**src/rtl/rej_sample_56_pkg.sv**
```systemverilog
// Raccoon shared parameters: modulus Q, coefficient/input widths, default
// polynomial length, control FSM state encoding and the rejection compare.
// No logic, no latency, no flow control.
package rej_sample_56_pkg;

  localparam int unsigned COEF_W     = 49;
  localparam int unsigned DIN_W      = 56;
  localparam int unsigned N_COEF_DEF = 512;

  // Q = (2^24 - 2^18 + 1) * (2^25 - 2^18 + 1)
  localparam logic [COEF_W-1:0] Q = 49'd549824583172097;

  typedef enum logic [1:0] {
    ST_IDLE = 2'd0,
    ST_RUN  = 2'd1,
    ST_DONE = 2'd2
  } state_e;

  function automatic logic below_q(input logic [COEF_W-1:0] c);
    return c < Q;
  endfunction

endpackage

```
**src/rtl/rej_sample_56_if.sv**
```systemverilog
// Handshake bundle between the width converter / consumer and the sampler.
// Pure wiring, zero latency.
// Din side has no backpressure; Dout side is valid/ready (D_flag/out_ready).
//   slave  : the sampler (takes start/inflag/Din/out_ready, drives the rest)
//   master : the environment driving the sampler
interface rej_sample_56_if;
  import rej_sample_56_pkg::*;

  logic              start;
  logic              inflag;
  logic [DIN_W-1:0]  Din;
  logic              out_ready;
  logic [COEF_W-1:0] Dout;
  logic              D_flag;
  logic              done;
  logic              overflow;

  modport master (
    output start, inflag, Din, out_ready,
    input  Dout, D_flag, done, overflow
  );

  modport slave (
    input  start, inflag, Din, out_ready,
    output Dout, D_flag, done, overflow
  );
endinterface

```
**src/rtl/rej_sample_56_fifo.sv**
```systemverilog
// sync_fifo_fwft: first-word-fall-through buffer with synchronous flush.
// Latency: a push is visible on dout_o/empty_o the cycle after the push edge.
// Backpressure: push while full is refused unless a pop happens the same cycle.
//   clk, rst (async active-low); flush_i clears contents; push_i/din_i write;
//   pop_i reads head; dout_o head word; full_o/empty_o occupancy flags.
module sync_fifo_fwft #(
  parameter int unsigned W     = 49,
  parameter int unsigned DEPTH = 4
) (
  input  logic         clk,
  input  logic         rst,
  input  logic         flush_i,
  input  logic         push_i,
  input  logic [W-1:0] din_i,
  input  logic         pop_i,
  output logic [W-1:0] dout_o,
  output logic         full_o,
  output logic         empty_o
);
  localparam int unsigned AW   = $clog2(DEPTH);
  localparam int unsigned CNTW = AW + 1;

  logic [W-1:0]    mem_q [DEPTH];
  logic [AW-1:0]   wr_ptr_q, rd_ptr_q;
  logic [CNTW-1:0] cnt_q;
  logic            do_push, do_pop;

  assign full_o  = (cnt_q == CNTW'(DEPTH));
  assign empty_o = (cnt_q == '0);
  assign dout_o  = mem_q[rd_ptr_q];

  // Popping frees a slot in the same cycle, so a full FIFO can still take a push.
  assign do_pop  = pop_i & ~empty_o;
  assign do_push = push_i & (~full_o | do_pop);

  always_ff @(posedge clk or negedge rst) begin
    if (!rst) begin
      wr_ptr_q <= '0;
      rd_ptr_q <= '0;
      cnt_q    <= '0;
    end else if (flush_i) begin
      wr_ptr_q <= '0;
      rd_ptr_q <= '0;
      cnt_q    <= '0;
    end else begin
      if (do_push) wr_ptr_q <= wr_ptr_q + AW'(1);
      if (do_pop)  rd_ptr_q <= rd_ptr_q + AW'(1);
      case ({do_push, do_pop})
        2'b10:   cnt_q <= cnt_q + CNTW'(1);
        2'b01:   cnt_q <= cnt_q - CNTW'(1);
        default: cnt_q <= cnt_q;
      endcase
    end
  end

  // Storage needs no reset: stale words are never visible while empty.
  always_ff @(posedge clk) begin
    if (do_push && !flush_i) mem_q[wr_ptr_q] <= din_i;
  end
endmodule

```
**src/rtl/rej_sample_56.sv**
```systemverilog
// Rejection sampler: keeps 49-bit candidates below Q, emits N_COEF per start.
// Latency: inflag -> D_flag is 2 cycles when the output FIFO is empty.
// Backpressure: none upstream; out_ready stalls the FIFO, overflow drops are sticky.
//   clk, rst (async active-low); bus.start/inflag/Din in; bus.out_ready in;
//   bus.Dout/D_flag out (valid/ready); bus.done while finished; bus.overflow sticky.
module rej_sample_56
  import rej_sample_56_pkg::*;
#(
  parameter int unsigned N_COEF     = N_COEF_DEF,
  parameter int unsigned FIFO_DEPTH = 4
) (
  input  logic            clk,
  input  logic            rst,
  rej_sample_56_if.slave  bus
);
  localparam int unsigned CW = $clog2(N_COEF) + 1;
  localparam logic [CW-1:0] N_C = CW'(N_COEF);

  state_e            state_q, state_d;
  logic              stg_vld_q, stg_vld_d;
  logic [COEF_W-1:0] stg_dat_q, stg_dat_d;
  logic [CW-1:0]     acc_cnt_q, acc_cnt_d;
  logic [CW-1:0]     out_cnt_q, out_cnt_d;
  logic              ovf_q, ovf_d;

  logic [COEF_W-1:0] cand;
  logic              accept;
  logic              pop;
  logic              fifo_full, fifo_empty;
  logic [COEF_W-1:0] fifo_dout;
  logic              unused_din_hi;

  // Only the low 49 bits of each converter word form the candidate.
  assign cand          = bus.Din[COEF_W-1:0];
  assign unused_din_hi = ^bus.Din[DIN_W-1:COEF_W];

  assign accept = (state_q == ST_RUN) && bus.inflag && below_q(cand)
                  && (acc_cnt_q < N_C);
  assign pop    = ~fifo_empty & bus.out_ready;

  always_comb begin
    state_d   = state_q;
    stg_vld_d = 1'b0;
    stg_dat_d = cand;
    acc_cnt_d = acc_cnt_q;
    out_cnt_d = out_cnt_q;
    ovf_d     = ovf_q;
    if (bus.start) begin
      // start wins over everything: the staged word and this cycle's input die.
      state_d   = ST_RUN;
      acc_cnt_d = '0;
      out_cnt_d = '0;
      ovf_d     = 1'b0;
    end else begin
      if (accept) begin
        stg_vld_d = 1'b1;
        acc_cnt_d = acc_cnt_q + CW'(1);
      end
      if (pop && (out_cnt_q < N_C)) out_cnt_d = out_cnt_q + CW'(1);
      if (stg_vld_q && fifo_full && !pop) ovf_d = 1'b1;
      if ((state_q == ST_RUN) && (out_cnt_d == N_C)) state_d = ST_DONE;
    end
  end

  always_ff @(posedge clk or negedge rst) begin
    if (!rst) begin
      state_q   <= ST_IDLE;
      stg_vld_q <= 1'b0;
      stg_dat_q <= '0;
      acc_cnt_q <= '0;
      out_cnt_q <= '0;
      ovf_q     <= 1'b0;
    end else begin
      state_q   <= state_d;
      stg_vld_q <= stg_vld_d;
      stg_dat_q <= stg_dat_d;
      acc_cnt_q <= acc_cnt_d;
      out_cnt_q <= out_cnt_d;
      ovf_q     <= ovf_d;
    end
  end

  sync_fifo_fwft #(
    .W     (COEF_W),
    .DEPTH (FIFO_DEPTH)
  ) u_fifo (
    .clk     (clk),
    .rst     (rst),
    .flush_i (bus.start),
    .push_i  (stg_vld_q),
    .din_i   (stg_dat_q),
    .pop_i   (pop),
    .dout_o  (fifo_dout),
    .full_o  (fifo_full),
    .empty_o (fifo_empty)
  );

  assign bus.D_flag   = ~fifo_empty;
  assign bus.Dout     = fifo_empty ? '0 : fifo_dout;
  assign bus.done     = (state_q == ST_DONE);
  assign bus.overflow = ovf_q;
endmodule

```
**src/flat_wrapper.sv**
```systemverilog
// flat-port wrapper written by rule: the top's interface ports become plain ports
module rej_sample_56_flat import rej_sample_56_pkg::*;
#(
  parameter int unsigned N_COEF     = N_COEF_DEF,
  parameter int unsigned FIFO_DEPTH = 4
)
  (clk, rst, bus_start, bus_inflag, bus_Din, bus_out_ready, bus_Dout, bus_D_flag, bus_done, bus_overflow);
  rej_sample_56_if bus_i ();
  input  logic clk;
  input  logic rst;
  input wire logic [$bits(bus_i.start)-1:0] bus_start;
  input wire logic [$bits(bus_i.inflag)-1:0] bus_inflag;
  input wire logic [$bits(bus_i.Din)-1:0] bus_Din;
  input wire logic [$bits(bus_i.out_ready)-1:0] bus_out_ready;
  output wire logic [$bits(bus_i.Dout)-1:0] bus_Dout;
  output wire logic [$bits(bus_i.D_flag)-1:0] bus_D_flag;
  output wire logic [$bits(bus_i.done)-1:0] bus_done;
  output wire logic [$bits(bus_i.overflow)-1:0] bus_overflow;
  assign bus_i.start = bus_start;
  assign bus_i.inflag = bus_inflag;
  assign bus_i.Din = bus_Din;
  assign bus_i.out_ready = bus_out_ready;
  assign bus_Dout = bus_i.Dout;
  assign bus_D_flag = bus_i.D_flag;
  assign bus_done = bus_i.done;
  assign bus_overflow = bus_i.overflow;
  rej_sample_56 #(.N_COEF(N_COEF), .FIFO_DEPTH(FIFO_DEPTH)) u_core (.clk(clk), .rst(rst), .bus(bus_i));
endmodule
```
**config.mk**
```make
export PLATFORM = ihp-sg13g2
export DESIGN_NAME = rej_sample_56_flat
export DESIGN_NICKNAME = d
export VERILOG_FILES = /design/src/rtl/rej_sample_56_pkg.sv /design/src/rtl/rej_sample_56_if.sv /design/src/rtl/rej_sample_56_fifo.sv /design/src/rtl/rej_sample_56.sv /design/src/flat_wrapper.sv
export SDC_FILE = /design/constraint.sdc
export NUM_CORES = 1
export LEC_CHECK = 0
export BUFFER_PORTS_ARGS = -buffer_cell sg13g2_buf_1
export CAP_MARGIN = 20
export CELL_PAD_IN_SITES_DETAIL_PLACEMENT = 2
export CELL_PAD_IN_SITES_GLOBAL_PLACEMENT = 2
export CORE_MARGIN = 20
export CORE_UTILIZATION = 48
export CTS_CLUSTER_SIZE = 8
export DETAILED_ROUTE_END_ITERATION = 6
export MAX_ROUTING_LAYER = Metal4
export PLACE_DENSITY_LB_ADDON = 0.15
export SYNTH_ARGS = -nofsm -noshare
export SYNTH_HDL_FRONTEND = slang
export SYNTH_HIERARCHICAL = 1
export SYNTH_SLANG_ARGS = --single-unit
```
**constraint.sdc**
```tcl
create_clock -name clk -period 4.45 [get_ports clk]
set_clock_uncertainty 0.2 [all_clocks]
set_input_delay 0.445 -clock clk [delete_from_list [all_inputs] [get_ports clk]]
set_output_delay 0.445 -clock clk [all_outputs]
set_load 0.02 [all_outputs]
```
; Word level (Yosys, flattened, before mapping)
; Memories as Yosys holds them, arrays and structs flattened.
; Index checks and enable logic that the tools add are counted.
; W data, S select, Z words.
[word_totals]
reg_bits = 80
latch_bits = 0
mem_bits_rw = 196
mem_bits_ro = 0
inputBits = 61
out_inout_bits = 52
wordCells = 68
mem_count = 1
[mem_list]
columns = name, depth, width, rd, rd_clocked_by_memory_dff, write_ports, line
row1 = u_core.u_fifo.mem_q, 4, 49, 1, 0, 1, rej_sample_56_fifo.sv:23  ; logic [W-1:0] mem_q [DEPTH];
[op_classes]
n_addsub = 6
multipliers = 0
div_mod_pow = 0
magnitude_cmp = 3
n_eq_ne = 6
n_shift = 0
muxes = 20
n_bitwise = 6
n_reduce_logical = 17
[ops]
columns = cell, n
row1 = $mux W10, 5
row2 = $lt A49 B49 Y1 const B, 1
row3 = $mux W49, 1
row4 = $add A10 B1 Y10 const B, 2
row5 = $lt A10 B10 Y1 const B, 2
row6 = $mux W2, 6
row7 = $eq A10 B10 Y1 const B, 1
row8 = $reduce_bool A2 Y1, 5
row9 = $logic_and A1 B1 Y1, 8
row10 = $mux W1, 6
row11 = $pmux W3 S2, 1
row12 = $add A2 B1 Y2 const B, 2
row13 = $eq A2 B1 Y1 const B, 2
row14 = $eq A2 B2 Y1 const B, 2
row15 = $add A3 B1 Y3 const B, 1
row16 = $and A1 B1 Y1, 3
row17 = $eq A3 B3 Y1 const B, 1
row18 = $logic_not A3 Y1, 1
row19 = $mux W3, 1
row20 = $reduce_bool A3 Y1, 1
row21 = $sub A3 B1 Y3 const B, 1
row22 = $logic_not A1 Y1, 2
row23 = $not A1 Y1, 2
row24 = $or A1 B1 Y1, 1

; Longest topological paths before layout
; Gate-level depths: netlist of run 1.
[logic_depth]
word_depth = 10
depth_mapped = 13
mapped_depth_nobuf = 7

; Hierarchy
; The synthesis of run 1 kept the hierarchy.
[by_module_without_submodules]
columns = module, instances, cells_each, area_each_um2, seq_area_each_um2
row1 = sync_fifo_fwft, 1, 540, 16643.5, 9944.7
row2 = rej_sample_56, 1, 253, 5279.9, 3576.2

; Least setup slack after synthesis of run 1
; OpenSTA, ideal clock, no wires.
[synth_path]
kind = reg-to-reg
startpoint = register u_core.u_fifo.cnt_q[2]
endpoint = memory u_core.u_fifo.mem_q[1][0]
setup_ns = 0.122
t_arrival_ns = 1.410
required_ns = 4.128
slack_ns = 2.719
stages_incl_launch_ff = 13
path_buffers = 5
period_less_slack_ns = 1.731
cell_sequence = dfrbpq_1 buf_16 nor3_1 buf_4 nand2b_2 inv_1 buf_4 nor2b_2 a21o_1 or4_1 buf_8 buf_16 mux2_1
[synth_between]
elab_chain_cells = 9
word_cells_on_any_way = 11
classes_between = 1 x eq/ne / 2 x mux / 6 x bitwise / 2 x reduce/logical
[synth_lines]
columns = element, line
row1 = from (decl), rej_sample_56_fifo.sv:25  ; logic [CNTW-1:0] cnt_q;
row2 = from (signal assigned), rej_sample_56_fifo.sv:49  ; 2'b10: cnt_q <= cnt_q + CNTW'(1);
row3 = from (signal assigned), rej_sample_56_fifo.sv:50  ; 2'b01: cnt_q <= cnt_q - CNTW'(1);
row4 = from (signal assigned), rej_sample_56_fifo.sv:51  ; default: cnt_q <= cnt_q;
row5 = $logic_not A3 Y1, rej_sample_56_fifo.sv:29  ; assign empty_o = (cnt_q == '0);
row6 = net u_core.fifo_empty, rej_sample_56.sv:29  ; logic fifo_full, fifo_empty;
row7 = $not A1 Y1, rej_sample_56.sv:39  ; assign pop = ~fifo_empty & bus.out_ready;
row8 = $and A1 B1 Y1, rej_sample_56.sv:39
row9 = net u_core.pop, rej_sample_56.sv:28  ; logic pop;
row10 = $and A1 B1 Y1, rej_sample_56_fifo.sv:33  ; assign do_pop = pop_i & ~empty_o;
row11 = $or A1 B1 Y1, rej_sample_56_fifo.sv:34  ; assign do_push = push_i & (~full_o | do_pop);
row12 = $and A1 B1 Y1, rej_sample_56_fifo.sv:34
row13 = $logic_and A1 B1 Y1, rej_sample_56_fifo.sv:58  ; if (do_push && !flush_i) mem_q[wr_ptr_q] <= din_i;
row14 = $mux W1, rej_sample_56_fifo.sv:58
row15 = $mux W1 (implied by the code), rej_sample_56_fifo.sv:58
row16 = to (decl), rej_sample_56_fifo.sv:23
; The timed path passes the listed nets, and every way through them passes these cells.

; Worst setup path after layout of run 1
[layout_path]
startpoint = register u_core.u_fifo.rd_ptr_q[0]
endpoint = output port bus_Dout[20]
[layout_between]
elab_chain_cells = 2
[layout_lines]
columns = element, line
row1 = from (decl), rej_sample_56_fifo.sv:24  ; logic [AW-1:0] wr_ptr_q, rd_ptr_q;
row2 = from (signal assigned), rej_sample_56_fifo.sv:47  ; if (do_pop) rd_ptr_q <= rd_ptr_q + AW'(1);
row3 = $mem_v2 Z4 W49, --
row4 = net u_core.fifo_dout[20], rej_sample_56.sv:30  ; logic [COEF_W-1:0] fifo_dout;
row5 = $mux W49, rej_sample_56.sv:99  ; assign bus.Dout = fifo_empty ? '0 : fifo_dout;
row6 = to (decl), flat_wrapper.sv:15  ; output wire logic [$bits(bus_i.Dout)-1:0] bus_Dout;
; The timed path passes the listed nets, and every way through them passes these cells.

==> flow_summary.toml, run 1 <==
[run_status]
outcome = "finished, final reports clean"

[synth]
synthTopCellsByCount = "dfrbpq_1 (276), mux2_1 (198), nor2b_1 (55), mux4_1 (49), nor2_1 (23)"
syn_area_per_cell_um2 = 27.6
yosys.area.top_type_share = 0.617
synth.area.top_cells = "dfrbpq_1 (62%), mux2_1 (16%), mux4_1 (8.5%)"
yosysTopAreaCell = "dfrbpq_1"
synth_area_um2 = 21900
synth-seq-cells = 276
synth-seq-area-share = 0.617
yosysMostFrequentCell = "dfrbpq_1"
synthFlopType = "dfrbpq_1"
yosys_warnings = 5
ys_types = 36
synthCells = 793

[setup_path]
critPathSlowestCell = "dfrbpq_1"
cp.arrival_ns = 2.10
crit_path_max_fanout = 8
cpMostUsedCell = "buf_1"
critPathKind = "register to output pin"
r2r_slack_ns = 1.74
cp_top_family = "buffers and inverters"
critPathMaxStageDelay_ns = 0.38
path_buf_inv = 4
path_cells = "buf_2 -> buf_1 -> buf_1 -> mux4_1 -> nor2b_1 -> buf_1"
startpoint_type = "register"
crit_path_end_kind = "output pin"
cp_data_required_time_ns = 3.81

[timing]
tightest_slew_ns = 0.625
setup_viol = 0
slew_violations = 0
slew_headroom = 0.751
finalCritPeriodShare = 0.618
fmax_mhz = 364
rsz0062_at_grt = "false"
fin_tns_setup_ns = 0
hold_violations = 0
setup_ws_ns = 1.70
final.min_clock_period_ns = 2.75
drv_fanout = 0

[final_layout]
drive_gt1_frac = 0.0507
antennaDiodeCount = 0
syn_to_final_growth_pct = 17.7
fillers = 2349
nets = 1221
multi_input_area_um2 = 7410
regArea_um2 = 13500

[drt]
antenna_left = 0
wire_per_inst_um = 33.9
routed.top_layer = "Metal4"
metal4_length_um = 220
drc_errors = 0
first_pass_iters = 5
via_per_inst = 5.88
wl_metal3_um = 16000
vias = 6844
routed_wl_um = 39500
wl_metal2_um = 23200
drtIter0Drc = 197

[global_routing]
grt_max_degree = 9
grt_pass1_vias = 7889
antenna_found_initial = 0
grt.total_usage = 0.111
gr-total-overflow = 0
grt_pass1_wl_um = 60300

[floorplan]
dieArea_um2 = 64400
rows = 55
num_io_pins = 113
core_area_um2 = 44300
die_h_um = 254
taps = 0
die_w_um = 254
start_util = 0.495

[cts]
cts_setup_buffers = 0
cts_max_level = 3
tritoncts = "done"
clock-root-buffer = "buf_8"
cts.repair.resized = 0
holdBufCountCts = 0
clk_latency_ns = 0.30
numCtsBuffers = 44
cts_max_path_buffers = 3
clk_pin_slew_ns = 0.03
cts.sinks = 276

[power_and_ir_drop]
leakage_nw = 1310
max-vdd-ir-drop_mv = 4.18
power.total_mw = 6.62
power_density_nw_per_um2 = 257

[place]
place.gp.congestion = 0.613
io_buffers = 105
dp_hpwl_um = 29200
pre_cts_ws_ns = 1.71

[job]
cap_violations = 0

[hold_path]
hold_class = "input pin to register"
==> worst paths after layout <==
kind | end | start | cells after the start
setup / recovery | bus_Dout[20] | u_core/u_fifo/rd_ptr_q[0]$_DFFE_PN0P_ | 6
hold / removal | u_core/stg_dat_q[7]$_DFF_PN0_ | bus_Din[7] | 1
setup reg to reg | u_core/u_fifo/mem_q[2][17]$_DFFE_PP_ | u_core/u_fifo/cnt_q[0]$_DFFE_PN0P_ | 10
hold reg to reg | u_core/bus.overflow$_DFFE_PN0P_ | u_core/bus.overflow$_DFFE_PN0P_ | 2
max in group asynchronous | u_core/stg_dat_q[12]$_DFF_PN0_ | rst | 5
min in group asynchronous | u_core/stg_dat_q[39]$_DFF_PN0_ | rst | 1
==> where the power goes <==
part,internal [mW],switching [mW],total [mW]
combinational,0.327,0.198,0.525
sequential,3.78,0.127,3.91
clock,1.45,0.734,2.19
==> layout make-up <==
| cell class | instances | area share |
|---|---|---|
| Tie cell | 196 | 0.0551 |
| Timing Repair Buffer | 179 | 0.0505 |
| Inverter | 20 | 0.00429 |
| Clock inverter | 1 | 0.000422 |
| Multi-Input combinational cell | 443 | 0.287 |
| Sequential cell | 276 | 0.524 |
| Clock buffer | 49 | 0.0785 |
==> cells in the final DEF (no fill, tap or decap), types with 5 or more instances in the layout <==
| cell type | netlist | routed |
|---|---|---|
| dfrbpq_1 | 276 | 276 |
| mux2_1 | 198 | 198 |
| tiehi | 1 | 196 |
| buf_1 | 15 | 177 |
| nor2b_1 | 55 | 55 |
| mux4_1 | 49 | 49 |
| buf_16 | 6 | 40 |
| nor2_1 | 23 | 23 |
| inv_1 | 19 | 19 |
| a21oi_1 | 14 | 14 |
| nand3_1 | 13 | 13 |
| nor4_1 | 11 | 11 |
| and2_1 | 11 | 11 |
| a21o_1 | 10 | 10 |
| buf_8 | 10 | 9 |
| xnor2_1 | 7 | 7 |
| nand4_1 | 7 | 7 |
| nand2_1 | 6 | 6 |
| nor3_1 | 6 | 6 |
| o21ai_1 | 6 | 6 |
| xor2_1 | 5 | 5 |
==> layer usage <==
layer / up-vias / global-route usage
Metal2: 3139 / 0.214
Metal3: 36 / 0.118
Metal5: - / -
Metal4: 0 / 0.000335
Metal1: 3669 / -
==> flip-flops by register name (all words and copies together), names as in the netlist <==
| signal | flops |
|---|---|
| u_core/acc_cnt_q | 10 |
| u_core/out_cnt_q | 10 |
| u_core/u_fifo/cnt_q | 3 |
| u_core/u_fifo/wr_ptr_q | 2 |
| u_core/stg_dat_q | 49 |
| u_core/bus.overflow | 1 |
| u_core/state_q | 2 |
| u_core/stg_vld_q | 1 |
| u_core/u_fifo/rd_ptr_q | 2 |
| u_core/u_fifo/mem_q | 196 |
==> per-stage QoR <==
stage               area, um2   util  instances  hold slack (ns)
global placement        23800  0.536       1114           0.0812
floorplan               23300      -        988           0.0702
finish                  25800  0.582       1164           0.0370
global route            25800  0.582       1164        0.0000110
detailed placement      23800  0.536       1114           0.0878
CTS                     25800  0.582       1164          0.00864
==> cells by family (layout without fill, tap and decap cells) <==
family	after synthesis	in the layout	synth area share
xor gates and xnor gates	12	12	0.00795
DFF	276	276	0.617
muxes	247	247	0.249
buffers and inverters	73	249	0.0450
AOI/OAI and AO/OA	33	33	0.0161
other	1	196	0.000331
and+or+nand+nor	151	151	0.0649
Power figures use the tool's default switching activity.
==> run 2, diff against run 1 <==
--- a/config.mk
+++ b/config.mk
@@ -5,12 +5,13 @@
 export SDC_FILE = /design/constraint.sdc
 export NUM_CORES = 1
 export LEC_CHECK = 0
+export ABC_AREA = 1
 export BUFFER_PORTS_ARGS = -buffer_cell sg13g2_buf_1
 export CAP_MARGIN = 20
 export CELL_PAD_IN_SITES_DETAIL_PLACEMENT = 2
 export CELL_PAD_IN_SITES_GLOBAL_PLACEMENT = 2
 export CORE_MARGIN = 20
-export CORE_UTILIZATION = 48
+export CORE_UTILIZATION = 40
 export CTS_CLUSTER_SIZE = 8
 export DETAILED_ROUTE_END_ITERATION = 6
 export MAX_ROUTING_LAYER = Metal4
==> constraint.sdc (replaced) <==
create_clock -name clk -period 2.8 [get_ports clk]
set_clock_uncertainty 0.2 [all_clocks]
set_input_delay 0.28 -clock clk [delete_from_list [all_inputs] [get_ports clk]]
set_output_delay 0.28 -clock clk [all_outputs]
set_load 0.02 [all_outputs]
==> flow_summary.toml, run 2 <==
[final_layout]
stdcell_count = 1757
antennaDiodeCount = 0
nets = 1814
syn_to_final_growth_pct = 22.5
drive_gt1_frac = 0.0421
stdcell_area_um2 = 27400
multi_input_area_um2 = 7390
layout_commonest_cell = "nand2_1"
top_regs = "u_core/u_fifo/mem_q (196), u_core/stg_dat_q (49)"
regMostFlops = "u_core/u_fifo/mem_q"
largest_register_ffs = 196
regArea_um2 = 13500
fillers = 3401
final_cell_mix = "nand2_1 (339), dfrbpq_1 (276), buf_1 (238), o21ai_1 (198), tiehi (196)"

[setup_path]
startpoint_type = "register"
cp_top_family = "buffers and inverters"
crit_path_end_kind = "output pin"
path_cells = "nor2_2 -> nand2_1 -> inv_1 -> buf_1 -> buf_1 -> buf_1 -> buf_1 -> nor2b_1 -> buf_1"
cp_data_required_time_ns = 2.32
cpMostUsedCell = "buf_1"
path_buf_inv = 6
crit_path_max_fanout = 8
critPathKind = "register to output pin"
critPathMaxStageDelay_ns = 0.31
critPathSlowestCell = "buf_1"
cp.arrival_ns = 2.06

[run_status]
outcome = "finished, final reports clean"

[floorplan]
taps = 0
dieArea_um2 = 76500
die_h_um = 277
rows = 61
die_w_um = 277
num_io_pins = 113
core_area_um2 = 54500
start_util = 0.411

[place]
dp_hpwl_um = 35900
postPlaceCellArea_um2 = 24600
place.gp.congestion = 0.622
io_buffers = 105
dp.cells = 1657

[power_and_ir_drop]
leakage_nw = 1810
max-vdd-ir-drop_mv = 22.1
power_density_nw_per_um2 = 423

[cts]
cts.repair.resized = 0
tritoncts = "done"
cts_max_path_buffers = 3
cts_max_level = 3
numCtsBuffers = 44
clk_pin_slew_ns = 0.03
cts.sinks = 276
cts_setup_buffers = 0
clock-root-buffer = "buf_8"
clk_latency_ns = 0.31

[timing]
setup_viol = 0
final.min_clock_period_ns = 2.54
fmax_mhz = 394
tightest_slew_ns = 0.718
drv_fanout = 0
slew_violations = 0
hold_violations = 0
rsz0062_at_grt = "false"
finalCritPeriodShare = 0.905
slew_headroom = 0.714
fin_tns_setup_ns = 0

[drt]
drtIter0Drc = 328
antenna_left = 0
wl_metal2_um = 26800
first_pass_iters = 4
vias = 9667
via_per_inst = 5.50
drc_errors = 0
metal4_length_um = 324
wire_per_inst_um = 27.4
wl_metal3_um = 21000
routed_wl_um = 48200

[synth]
yosys.area.top_type_share = 0.604
syn_area_per_cell_um2 = 17.2
yosysMostFrequentCell = "nand2_1"
synthCells = 1306
synth.area.top_cells = "dfrbpq_1 (60%), nand2_1 (11%), o21ai_1 (8.0%)"
yosys_warnings = 5
ys_types = 30
synthTopCellsByCount = "nand2_1 (339), dfrbpq_1 (276), o21ai_1 (198), a21oi_1 (104), inv_1 (76)"
synth-seq-area-share = 0.604
synthFlopType = "dfrbpq_1"
synth-seq-cells = 276
synth_area_um2 = 22400
yosysTopAreaCell = "dfrbpq_1"

[global_routing]
grt_pass1_vias = 11000
grt.total_usage = 0.114
grt_max_degree = 9
grt_pass1_wl_um = 76100
antenna_found_initial = 0
gr-total-overflow = 0

[job]
cap_violations = 0

[hold_path]
hold_class = "register to register"
==> run 2: cell count changes after synthesis, moves of 8 or more <==
cell / previous run / this run
a22oi_1: 0 / 49
buf_1: 15 / 42
nand2_1: 6 / 339
a21oi_1: 14 / 104
o21ai_1: 6 / 198
buf_2: 11 / 22
mux2_1: 198 / 0
nor4_1: 11 / 3
inv_1: 19 / 76
mux4_1: 49 / 0
a21o_1: 10 / 0
nand3_1: 13 / 25
nand4_1: 7 / 15
==> run 2: worst paths after layout <==
| check | startpoint | end | slack, ns | depth (start not counted) |
|---|---|---|---|---|
| max | u_core/u_fifo/cnt_q[1]$_DFFE_PN0P_ | bus_Dout[25] | 0.26 | 9 |
| min | u_core/u_fifo/mem_q[2][34]$_DFFE_PP_ | u_core/u_fifo/mem_q[2][34]$_DFFE_PP_ | 0.09 | 2 |
| max reg2reg | u_core/u_fifo/cnt_q[1]$_DFFE_PN0P_ | u_core/u_fifo/mem_q[2][1]$_DFFE_PP_ | 0.43 | 13 |
| min reg2reg | u_core/u_fifo/mem_q[2][34]$_DFFE_PP_ | u_core/u_fifo/mem_q[2][34]$_DFFE_PP_ | 0.09 | 2 |
| max in group asynchronous | rst | u_core/stg_dat_q[25]$_DFF_PN0_ | 1.55 | 4 |
| min in group asynchronous | rst | u_core/out_cnt_q[1]$_DFF_PN0_ | 0.10 | 1 |
==> run 2: cell families after synthesis <==
logic type	share of synthesized area
simple gates	0.172
compound gates	0.147
buf+inv	0.0661
other cells	0.000324
flops	0.604
xor+xnor	0.0117
==> run 2: worst reg2reg max path, stage delays in order (launching register included) <==
cell      delay [ns]
dfrbpq_1        0.27
nor2_2          0.08
nand2_1         0.07
inv_1           0.09
nor2_2          0.13
inv_1           0.07
nand3_1         0.06
nand2_2         0.10
inv_4           0.05
nand4_1         0.57
buf_1           0.27
buf_1           0.16
nand2_1         0.07
o21ai_1         0.06
==> run 2: timing repair <==
action                     CTS  global route
setup endpoints to repair    0             0
hold buffers                50             0
hold endpoints to repair    51             0
==> run 2: cell type report <==
cell class                      count  share of cell area
Clock inverter                      1            0.000397
Multi-Input combinational cell    860               0.269
Clock buffer                       49              0.0739
Sequential cell                   276               0.493
Tie cell                          196              0.0518
Timing Repair Buffer              297              0.0959
Inverter                           78              0.0157
==> run 2: stage by stage <==
step	power, mW	utilization	setup WS, ns	hold WS, ns
3_3_place_gp	8.04	0.451	0.419	0.0774
6_report	11.6	0.504	0.265	0.0870
5_1_grt	12.1	0.504	0.0116	0.0667
4_1_cts	11.7	0.504	0.201	0.0826
2_1_floorplan	7.50	-	0.934	0.0667
3_5_place_dp	8.12	0.451	0.392	0.0812
==> run 2: power breakdown <==
| group | total [mW] | internal (mW) | switching [mW] |
|---|---|---|---|
| clock | 3.49 | 2.31 | 1.18 |
| combinational | 1.75 | 0.647 | 1.10 |
| sequential | 6.36 | 6.14 | 0.218 |
| total | 11.6 | 9.10 | 2.50 |
==> run 2: routing by layer <==
metal / track usage / share of wire / vias up
Metal3: 0.131 / 0.44 / 38
Metal2: 0.206 / 0.56 / 4380
Metal1: - / - / 5249
Metal5: - / 0 / -
Metal4: 0 / 0.0067 / 0
